===== config.mk =====
export PLATFORM = asap7
export DESIGN_NAME = alu_exec_unit
export DESIGN_NICKNAME = d
export VERILOG_FILES = /design/src/rtl/alu_exec_unit.sv
export SDC_FILE = /design/constraint.sdc
export NUM_CORES = 1
export LEC_CHECK = 0
export ABC_AREA = 1
export BUFFER_PORTS_ARGS = -buffer_cell BUFx2_ASAP7_75t_R
export CAP_MARGIN = 20
export CORE_ASPECT_RATIO = 0.6
export CORE_MARGIN = 1
export CORE_UTILIZATION = 44
export CORNER = TC
export DETAILED_ROUTE_END_ITERATION = 16
export PLACE_DENSITY = 0.66
export SYNTH_ARGS = -nofsm -noshare
export SYNTH_HDL_FRONTEND = slang
export SYNTH_SLANG_ARGS = --single-unit
export TNS_END_PERCENT = 50

===== constraint.sdc =====
# times in ps, capacitances in fF
create_clock -name clk -period 470 [get_ports clk]
set_input_delay 47 -clock clk [delete_from_list [all_inputs] [get_ports clk]]
set_output_delay 47 -clock clk [all_outputs]
set_load 1 [all_outputs]

===== src/rtl/alu_exec_unit.sv =====
// Execute stage: single-cycle ALU ops plus a multi-cycle shift-add MUL,
// with a one-entry writeback output slot toward the register file.
module alu_exec_unit #(
  parameter int unsigned WIDTH  = 8,
  parameter int unsigned ADDR_W = 3
) (
  input  logic              clk,
  input  logic              reset,
  input  logic              in_valid,
  output logic              in_ready,
  input  logic [2:0]        op_code,
  input  logic [WIDTH-1:0]  operand_a,
  input  logic [WIDTH-1:0]  operand_b,
  input  logic [ADDR_W-1:0] dest_addr,
  output logic              out_valid,
  input  logic              out_ready,
  output logic [WIDTH-1:0]  result,
  output logic [ADDR_W-1:0] result_addr,
  output logic              flag_zero,
  output logic              flag_carry,
  output logic              busy
);

  localparam int unsigned CntW = (WIDTH > 1) ? $clog2(WIDTH) : 1;

  localparam logic [2:0] OpAdd = 3'b000;
  localparam logic [2:0] OpSub = 3'b001;
  localparam logic [2:0] OpAnd = 3'b010;
  localparam logic [2:0] OpOr  = 3'b011;
  localparam logic [2:0] OpXor = 3'b100;
  localparam logic [2:0] OpShl = 3'b101;
  localparam logic [2:0] OpShr = 3'b110;
  localparam logic [2:0] OpMul = 3'b111;

  typedef enum logic [1:0] {StIdle, StMul, StMfin} state_e;

  state_e              state_q, state_d;
  logic [CntW-1:0]     cnt_q, cnt_d;
  logic [2*WIDTH-1:0]  acc_q, acc_d;
  logic [WIDTH-1:0]    mcand_q, mcand_d;
  logic [WIDTH-1:0]    mplier_q, mplier_d;
  logic [ADDR_W-1:0]   mul_addr_q, mul_addr_d;

  logic                out_valid_q;
  logic [WIDTH-1:0]    result_q;
  logic [ADDR_W-1:0]   result_addr_q;
  logic                flag_zero_q;
  logic                flag_carry_q;

  logic                slot_free;
  logic                accept;
  logic                slot_load;
  logic [WIDTH-1:0]    load_res;
  logic                load_carry;
  logic [ADDR_W-1:0]   load_addr;

  logic [WIDTH-1:0]    alu_res;
  logic                alu_carry;
  logic [WIDTH:0]      sum;
  logic [2:0]          shamt;
  logic [2*WIDTH-1:0]  partial;

  // The slot can take a new result if empty or being drained this edge.
  assign slot_free = !out_valid_q || out_ready;
  assign in_ready  = reset && (state_q == StIdle) && slot_free;
  assign accept    = in_valid && in_ready;
  assign busy      = (state_q != StIdle);

  assign out_valid   = out_valid_q;
  assign result      = result_q;
  assign result_addr = result_addr_q;
  assign flag_zero   = flag_zero_q;
  assign flag_carry  = flag_carry_q;

  // Single-cycle ALU on the presented operands.
  always_comb begin
    alu_res   = '0;
    alu_carry = 1'b0;
    sum       = '0;
    shamt     = operand_b[2:0];
    case (op_code)
      OpAdd: begin
        sum       = {1'b0, operand_a} + {1'b0, operand_b};
        alu_res   = sum[WIDTH-1:0];
        alu_carry = sum[WIDTH];
      end
      OpSub: begin
        alu_res   = operand_a - operand_b;
        alu_carry = (operand_a < operand_b);
      end
      OpAnd:   alu_res = operand_a & operand_b;
      OpOr:    alu_res = operand_a | operand_b;
      OpXor:   alu_res = operand_a ^ operand_b;
      OpShl:   alu_res = operand_a << shamt;
      OpShr:   alu_res = operand_a >> shamt;
      default: alu_res = '0;
    endcase
  end

  // Multiplicand aligned to the current multiplier bit position.
  assign partial = {{WIDTH{1'b0}}, mcand_q} << cnt_q;

  // Next-state logic for the sequencer and output-slot load requests.
  always_comb begin
    state_d    = state_q;
    cnt_d      = cnt_q;
    acc_d      = acc_q;
    mcand_d    = mcand_q;
    mplier_d   = mplier_q;
    mul_addr_d = mul_addr_q;
    slot_load  = 1'b0;
    load_res   = '0;
    load_carry = 1'b0;
    load_addr  = '0;
    case (state_q)
      StIdle: begin
        if (accept) begin
          if (op_code == OpMul) begin
            acc_d      = '0;
            mcand_d    = operand_a;
            mplier_d   = operand_b;
            mul_addr_d = dest_addr;
            cnt_d      = '0;
            state_d    = StMul;
          end else begin
            slot_load  = 1'b1;
            load_res   = alu_res;
            load_carry = alu_carry;
            load_addr  = dest_addr;
          end
        end
      end
      StMul: begin
        if (mplier_q[cnt_q]) begin
          acc_d = acc_q + partial;
        end
        cnt_d = cnt_q + CntW'(1);
        if (cnt_q == CntW'(WIDTH - 1)) begin
          state_d = StMfin;
        end
      end
      StMfin: begin
        if (slot_free) begin
          slot_load  = 1'b1;
          load_res   = acc_q[WIDTH-1:0];
          load_carry = |acc_q[2*WIDTH-1:WIDTH];
          load_addr  = mul_addr_q;
          state_d    = StIdle;
        end
      end
      default: state_d = StIdle;
    endcase
  end

  // Sequencer and MUL datapath registers.
  always_ff @(posedge clk) begin
    if (!reset) begin
      state_q    <= StIdle;
      cnt_q      <= '0;
      acc_q      <= '0;
      mcand_q    <= '0;
      mplier_q   <= '0;
      mul_addr_q <= '0;
    end else begin
      state_q    <= state_d;
      cnt_q      <= cnt_d;
      acc_q      <= acc_d;
      mcand_q    <= mcand_d;
      mplier_q   <= mplier_d;
      mul_addr_q <= mul_addr_d;
    end
  end

  // Output slot: a load wins over a drain at the same edge.
  always_ff @(posedge clk) begin
    if (!reset) begin
      out_valid_q   <= 1'b0;
      result_q      <= '0;
      result_addr_q <= '0;
      flag_zero_q   <= 1'b0;
      flag_carry_q  <= 1'b0;
    end else if (slot_load) begin
      out_valid_q   <= 1'b1;
      result_q      <= load_res;
      result_addr_q <= load_addr;
      flag_zero_q   <= (load_res == '0);
      flag_carry_q  <= load_carry;
    end else if (out_valid_q && out_ready) begin
      out_valid_q   <= 1'b0;
    end
  end

endmodule


Word-level counts from Yosys, hierarchy flattened
Cells that the tools add are included.
{"block": "totals", "memories": 0, "input_bits": 26, "latchBits": 0, "mem_bits_ro": 0, "word_cells": 89, "reg_bits": 54, "ram_bits": 0, "out_inout_bits": 16}
{"block": "classes", "muxes": 34, "n_eq_ne": 15, "addsub": 4, "multipliers": 0, "magnitude_cmp": 2, "div": 0, "reduce_logical": 17, "shift": 3, "bitwise": 3}
{"operator": "$pmux W8 S7", "n": 1}
{"operator": "$mux W16", "n": 3}
{"operator": "$pmux W16 S2", "n": 1}
{"operator": "$mux W8", "n": 3}
{"operator": "$add A16 B16 Y16", "n": 1}
{"operator": "$pmux W8 S2", "n": 1}
{"operator": "$shl A8 B3 Y16", "n": 1}
{"operator": "$eq A3 B3 Y1 const B", "n": 5}
{"operator": "$mux W3", "n": 5}
{"operator": "$pmux W3 S2", "n": 2}
{"operator": "$add A8 B8 Y9", "n": 1}
{"operator": "$mux W1", "n": 9}
{"operator": "$and A8 B8 Y8", "n": 1}
{"operator": "$logic_not A8 Y1", "n": 1}
{"operator": "$lt A8 B8 Y1", "n": 1}
{"operator": "$mux W2", "n": 4}
{"operator": "$ne A2 B2 Y1 const B", "n": 4}
{"operator": "$or A8 B8 Y8", "n": 1}
{"operator": "$reduce_and A4 Y1", "n": 2}
{"operator": "$reduce_or A8 Y1", "n": 1}
{"operator": "$shl A8 B3 Y8", "n": 1}
{"operator": "$shr A8 B3 Y8", "n": 1}
{"operator": "$sub A8 B8 Y8", "n": 1}
{"operator": "$xor A8 B8 Y8", "n": 1}
{"operator": "17 further kinds", "n": 26}

Depth between registers and ports, before layout
{"block": "depth", "ltp_word": 7, "depth_mapped": 19}

Worst setup path after synthesis
No wires, ideal clock.
{"block": "synth_path", "path_type": "input port to flip-flop", "from": "input port operand_b[0]", "to": "register flag_zero_q (netlist: flag_zero)", "arrival_ps": 424.3, "setup_time_ps": 21.6, "path_stages": 19, "slack_ps": 24.2, "path_buffers": 1, "cell_sequence": "BUFx2 INVx1 NOR2x1 FAx1 NAND2x1 AOI21x1 NAND2x1 AOI22x1 FAx1 INVx1 AOI22x1 NAND3x1 NOR2x1 OAI21x1 AOI21x1 NAND2x1 NOR2x1 NAND3x1 AOI21x1"}
{"block": "synth_via", "elab_chain_cells": 6, "elab_cells_between_ends": 12, "cone_classes": "add/sub (2); shift (2); mux (4); bitwise (3); reduce/logical (1)"}
{"item": "start: declaration", "line": "13", "rtl": "input logic [WIDTH-1:0] operand_b,"}
{"item": "$sub A8 B8 Y8, or another cell as far along", "line": "88", "rtl": "alu_res = operand_a - operand_b;"}
{"item": "$pmux W8 S7 *", "line": "81", "rtl": "case (op_code)"}
{"item": "$mux W8 *", "line": "118", "rtl": "if (op_code == OpMul) begin"}
{"item": "$mux W8 *", "line": "117", "rtl": "if (accept) begin"}
{"item": "$pmux W8 S2 *", "line": "115", "rtl": "case (state_q)"}
{"item": "$logic_not A8 Y1 *", "line": "186", "rtl": "flag_zero_q <= (load_res == '0);"}
{"item": "end signal: assignment", "line": "186"}
{"item": "end: declaration", "line": "47", "rtl": "logic flag_zero_q;"}
Every way passes the cells marked *; elsewhere a longest branch is shown, timed or not.
A chain may end at the register's enable or synchronous reset.

Final worst setup path
{"block": "layout_path", "from": "register cnt_q[0]", "to": "register acc_q[13]"}
{"block": "layout_via", "elab_chain_cells": 4, "elab_cells_between_ends": 8, "cone_classes": "add/sub (1); eq/ne (1); shift (1); mux (4); reduce/logical (1)"}
{"item": "start: declaration", "line": "38", "rtl": "logic [CntW-1:0] cnt_q, cnt_d;"}
{"item": "start signal: assignment", "line": "166", "rtl": "cnt_q <= cnt_d;"}
{"item": "$shl A8 B3 Y16 / $bmux W1 S3 (equally long branches)", "line": "101, 134"}
{"item": "$add A16 B16 Y16 / $mux W1 (equally long branches)", "line": "135, 134"}
{"item": "$mux W16 / $ne A2 B2 Y1 (equally long branches)"}
{"item": "$pmux W16 S2 / $reduce_and A4 Y1 (equally long branches)"}
{"item": "end signal: assignment", "line": "160", "rtl": "acc_q <= '0;"}
{"item": "end signal: assignment", "line": "167", "rtl": "acc_q <= acc_d;"}
{"item": "end: declaration", "line": "39", "rtl": "logic [2*WIDTH-1:0] acc_q, acc_d;"}
Parallel ways exist; a longest one is shown, timed or not. The select of a mux whose other input is x is not followed.

==> summary.md <==
| Metric | Value |
|---|---|
| Status | `finished clean` |
| Finished Cell Area | `approximately 94 um2` |
| Most frequent cells after synthesis | `INVx1, NAND2x1, AOI21x1` |
| Post-Place Cells | `slightly above 900` |
| Minimum clock period | `~430 ps` |
| Final worst setup slack | `42.1 ps` |
| Reg clk slew, reported paths | `34 ps` |
| Relative slew slack | `0.629` |
| Sequential fraction of the synthesis area | `0.175` |
| Clk root buf | `BUFx4` |
| Max-slew violation count | `0` |
| Setup TNS | `0 ps` |
| Largest net degree at the start of global routing | `28` |
| Yosys cell types | `39` |
| Vias in the first global route | `approximately 5900` |
| Die X | `about 20 um` |
| Simple-gate share of the synthesized area | `0.338` |
| Average cell area after synthesis | `approximately 0.11 um2` |
| Net count, final | `884` |
| Clock latency on the worst-skew pair | `64 ps` |
| Critical Path RT | `521 ps` |
| ANT nets after route | `0` |
| Pre-antenna DRT Iters | `4` |
| Fill count | `1100` |
| DRC Markers | `0` |
| CP Max Fanout | `8` |
| Synth top area cells | `DFFHQNx1, AOI21x1, NAND2x1` |
| DR vias/cell | `7.56` |
| Full die area | `267 um2` |
| Cell Area, Synth | `around 90 um2` |
| CP arrival | `479 ps` |
| DR iter-0 viols | `between 150 and 200` |
| Fmax | `2340 MHz` |
| First-pass GRT wire length | `approximately 3300 um` |
| Core ar. | `199 um2` |
| Number of buffers added on ports | `41` |
| Cts repair resizes | `0` |
| Die height | `~13 um` |
| Total grt overflow | `0` |
| Pwr dens | `3590 nW/um2` |
| Area growth, synth to finish | `5.00%` |
| Synthesis Warnings | `1` |
| Cell taking the most area after synthesis | `DFFHQNx1` |
| Gate Count Post-Synth | `828` |
| DPL Wire Length | `1790 um` |
| Layout cell share with drive strength beyond 1 | `0.245` |
| Hold-fix buffers, CTS | `0` |
| H-tree levels | `2` |
| # clock sinks | `54` |
| Crit end category | `flop` |
| Fin crit share | `0.910` |
| RSZ-0062 raised after global routing | `false` |
| CP Class | `flop to flop` |
| Final Hold Fails | `0` |
| Synthesized Nets | `857` |
| Xor/xnor cell area share of the yosys netlist | `0.0179` |
| WHS | `~3.6 ps` |
| Final Util | `0.474` |
| Routed wire per std cell | `2.27 um` |
| M4 wire len | `between 300 and 400 um` |
| FFs w/ async S/R, synth | `0` |
| Cell Rows | `40` |
| Slew of the pin with the lowest slew margin | `119 ps` |
| #FFs+latches synth | `54` |
| WL M3 | `729 um` |
| Longest Clk Path Bufs | `2` |
| Synth top area share | `0.175` |
| Clk_skew | `4.77 ps` |
| Postcts setup bufs | `0` |
| CTS tree | `done` |
| Maximum vdd ir drop | `2310 uV` |
| Total Wirelength | `2130 um` |
| Count leader, synth | `INVx1` |
| HP Class | `input pin to flop` |
| Leak Pwr | `a little under 90 nW` |
| Starting Density | `0.451` |
| Final setup viols | `0` |
| Largest family of logic cells by synthesized area | `compound AO/OA/AOI/OAI gates` |
| All-Layer GR Usage | `0.0993` |
| CP Launch Type | `flop` |
| Compound-Gate Fraction of Synth Area | `0.354` |
| CTS buffer count | `5` |
| Top_reg_cell synth | `DFFHQNx1` |
| Adder-Cell Fraction of Synth Area | `0.00682` |
| GP Congestion | `0.618` |
| Place WS | `29.0 ps` |
| Fin cells | `936` |
| Inserted Diodes | `0` |
| Pwr Total | `338 uW` |
| Wl on M2 | `1060 um` |
| Number of top-level pins | `42` |
| Max cap viols | `0` |
| Via count | `7078` |
| Placed cell area | `about 93 um2` |
metal layers:
metal | track usage | vias to the layer above | share of wire
M5 | 0.00445 | 0 | 0.0052
M2 | 0.298 | 3803 | 0.50
M7 | 0 | - | 0
M1 | - | 2752 | -
M3 | 0.136 | 488 | 0.34
M4 | 0.0518 | 35 | 0.15
M6 | 0 | 0 | 0
critical path: stages, from the launching register on:
cell	delay, ps
DFFHQNx1	91
BUFx3	45
NAND2x1	22
NAND2x1	21
NAND2x1	23
AND4x1	51
NOR2x1	36
NAND2x1	32
NOR2x1	23
AND2x2	26
OAI21x1	13
NAND2x1	15
AOI21x1	14
power by group:
group	internal, mW	switching [mW]	total [mW]
sequential	0.139	0.00212	0.142
combinational	0.0380	0.0637	0.102
clock	0.0435	0.0515	0.0950
cell type report:
cell class	instances	area [um2]	area share
repair buffers	60	4.80	0.0509
multi-input cells	611	64.4	0.683
clock buffers	6	0.948	0.0101
flip-flops and latches	54	15.7	0.167
clock inverters	2	0.423	0.00448
well taps	80	2.33	0.0247
inverters	123	5.60	0.0594
kinds of logic after synthesis:
logic type | count (synthesis)
fa+ha+maj | 3
simple gates | 312
buf+inv | 163
compound gates | 286
flops | 54
xor+xnor | 10
cell usage in the layout, fill, tap and decap left out, types with 7 or more instances in the layout:
cell,netlist,routed
INVx1,116,116
NAND2x1,115,115
AOI21x1,99,99
NOR2x1,71,71
OAI21x1,66,66
DFFHQNx1,54,54
OA21x2,49,49
AO21x1,46,46
BUFx2,29,43
AND2x2,39,39
AND3x1,20,20
NAND3x1,16,16
OR3x1,14,14
BUFx3,4,14
NAND2x2,11,11
XOR2x2,10,10
NOR2x2,9,9
AOI22x1,7,7
OA211x2,7,7
final timing paths:
path / start / cells past startpoint / slack (ps) / end
worst min register to register: mplier_q[4]$_SDFFE_PN0P_ / 1 / 51 / mplier_q[4]$_SDFFE_PN0P_
worst max-delay path: cnt_q[0]$_SDFFE_PN0P_ / 12 / 42 / acc_q[13]$_SDFFE_PN0P_
worst min-delay path: dest_addr[0] / 2 / 4 / mul_addr_q[0]$_SDFFE_PN0P_
worst max register to register: cnt_q[0]$_SDFFE_PN0P_ / 12 / 42 / acc_q[13]$_SDFFE_PN0P_
flip-flops by register name (all words and copies together), names as in the netlist:
name and cells:
acc_q 16, result_addr 3, result 8, out_valid 1, mcand_q 8, mul_addr_q 3
flag_carry 1, flag_zero 1, cnt_q 3, state_q 2, mplier_q 8
Power figures use the tool's default switching activity.
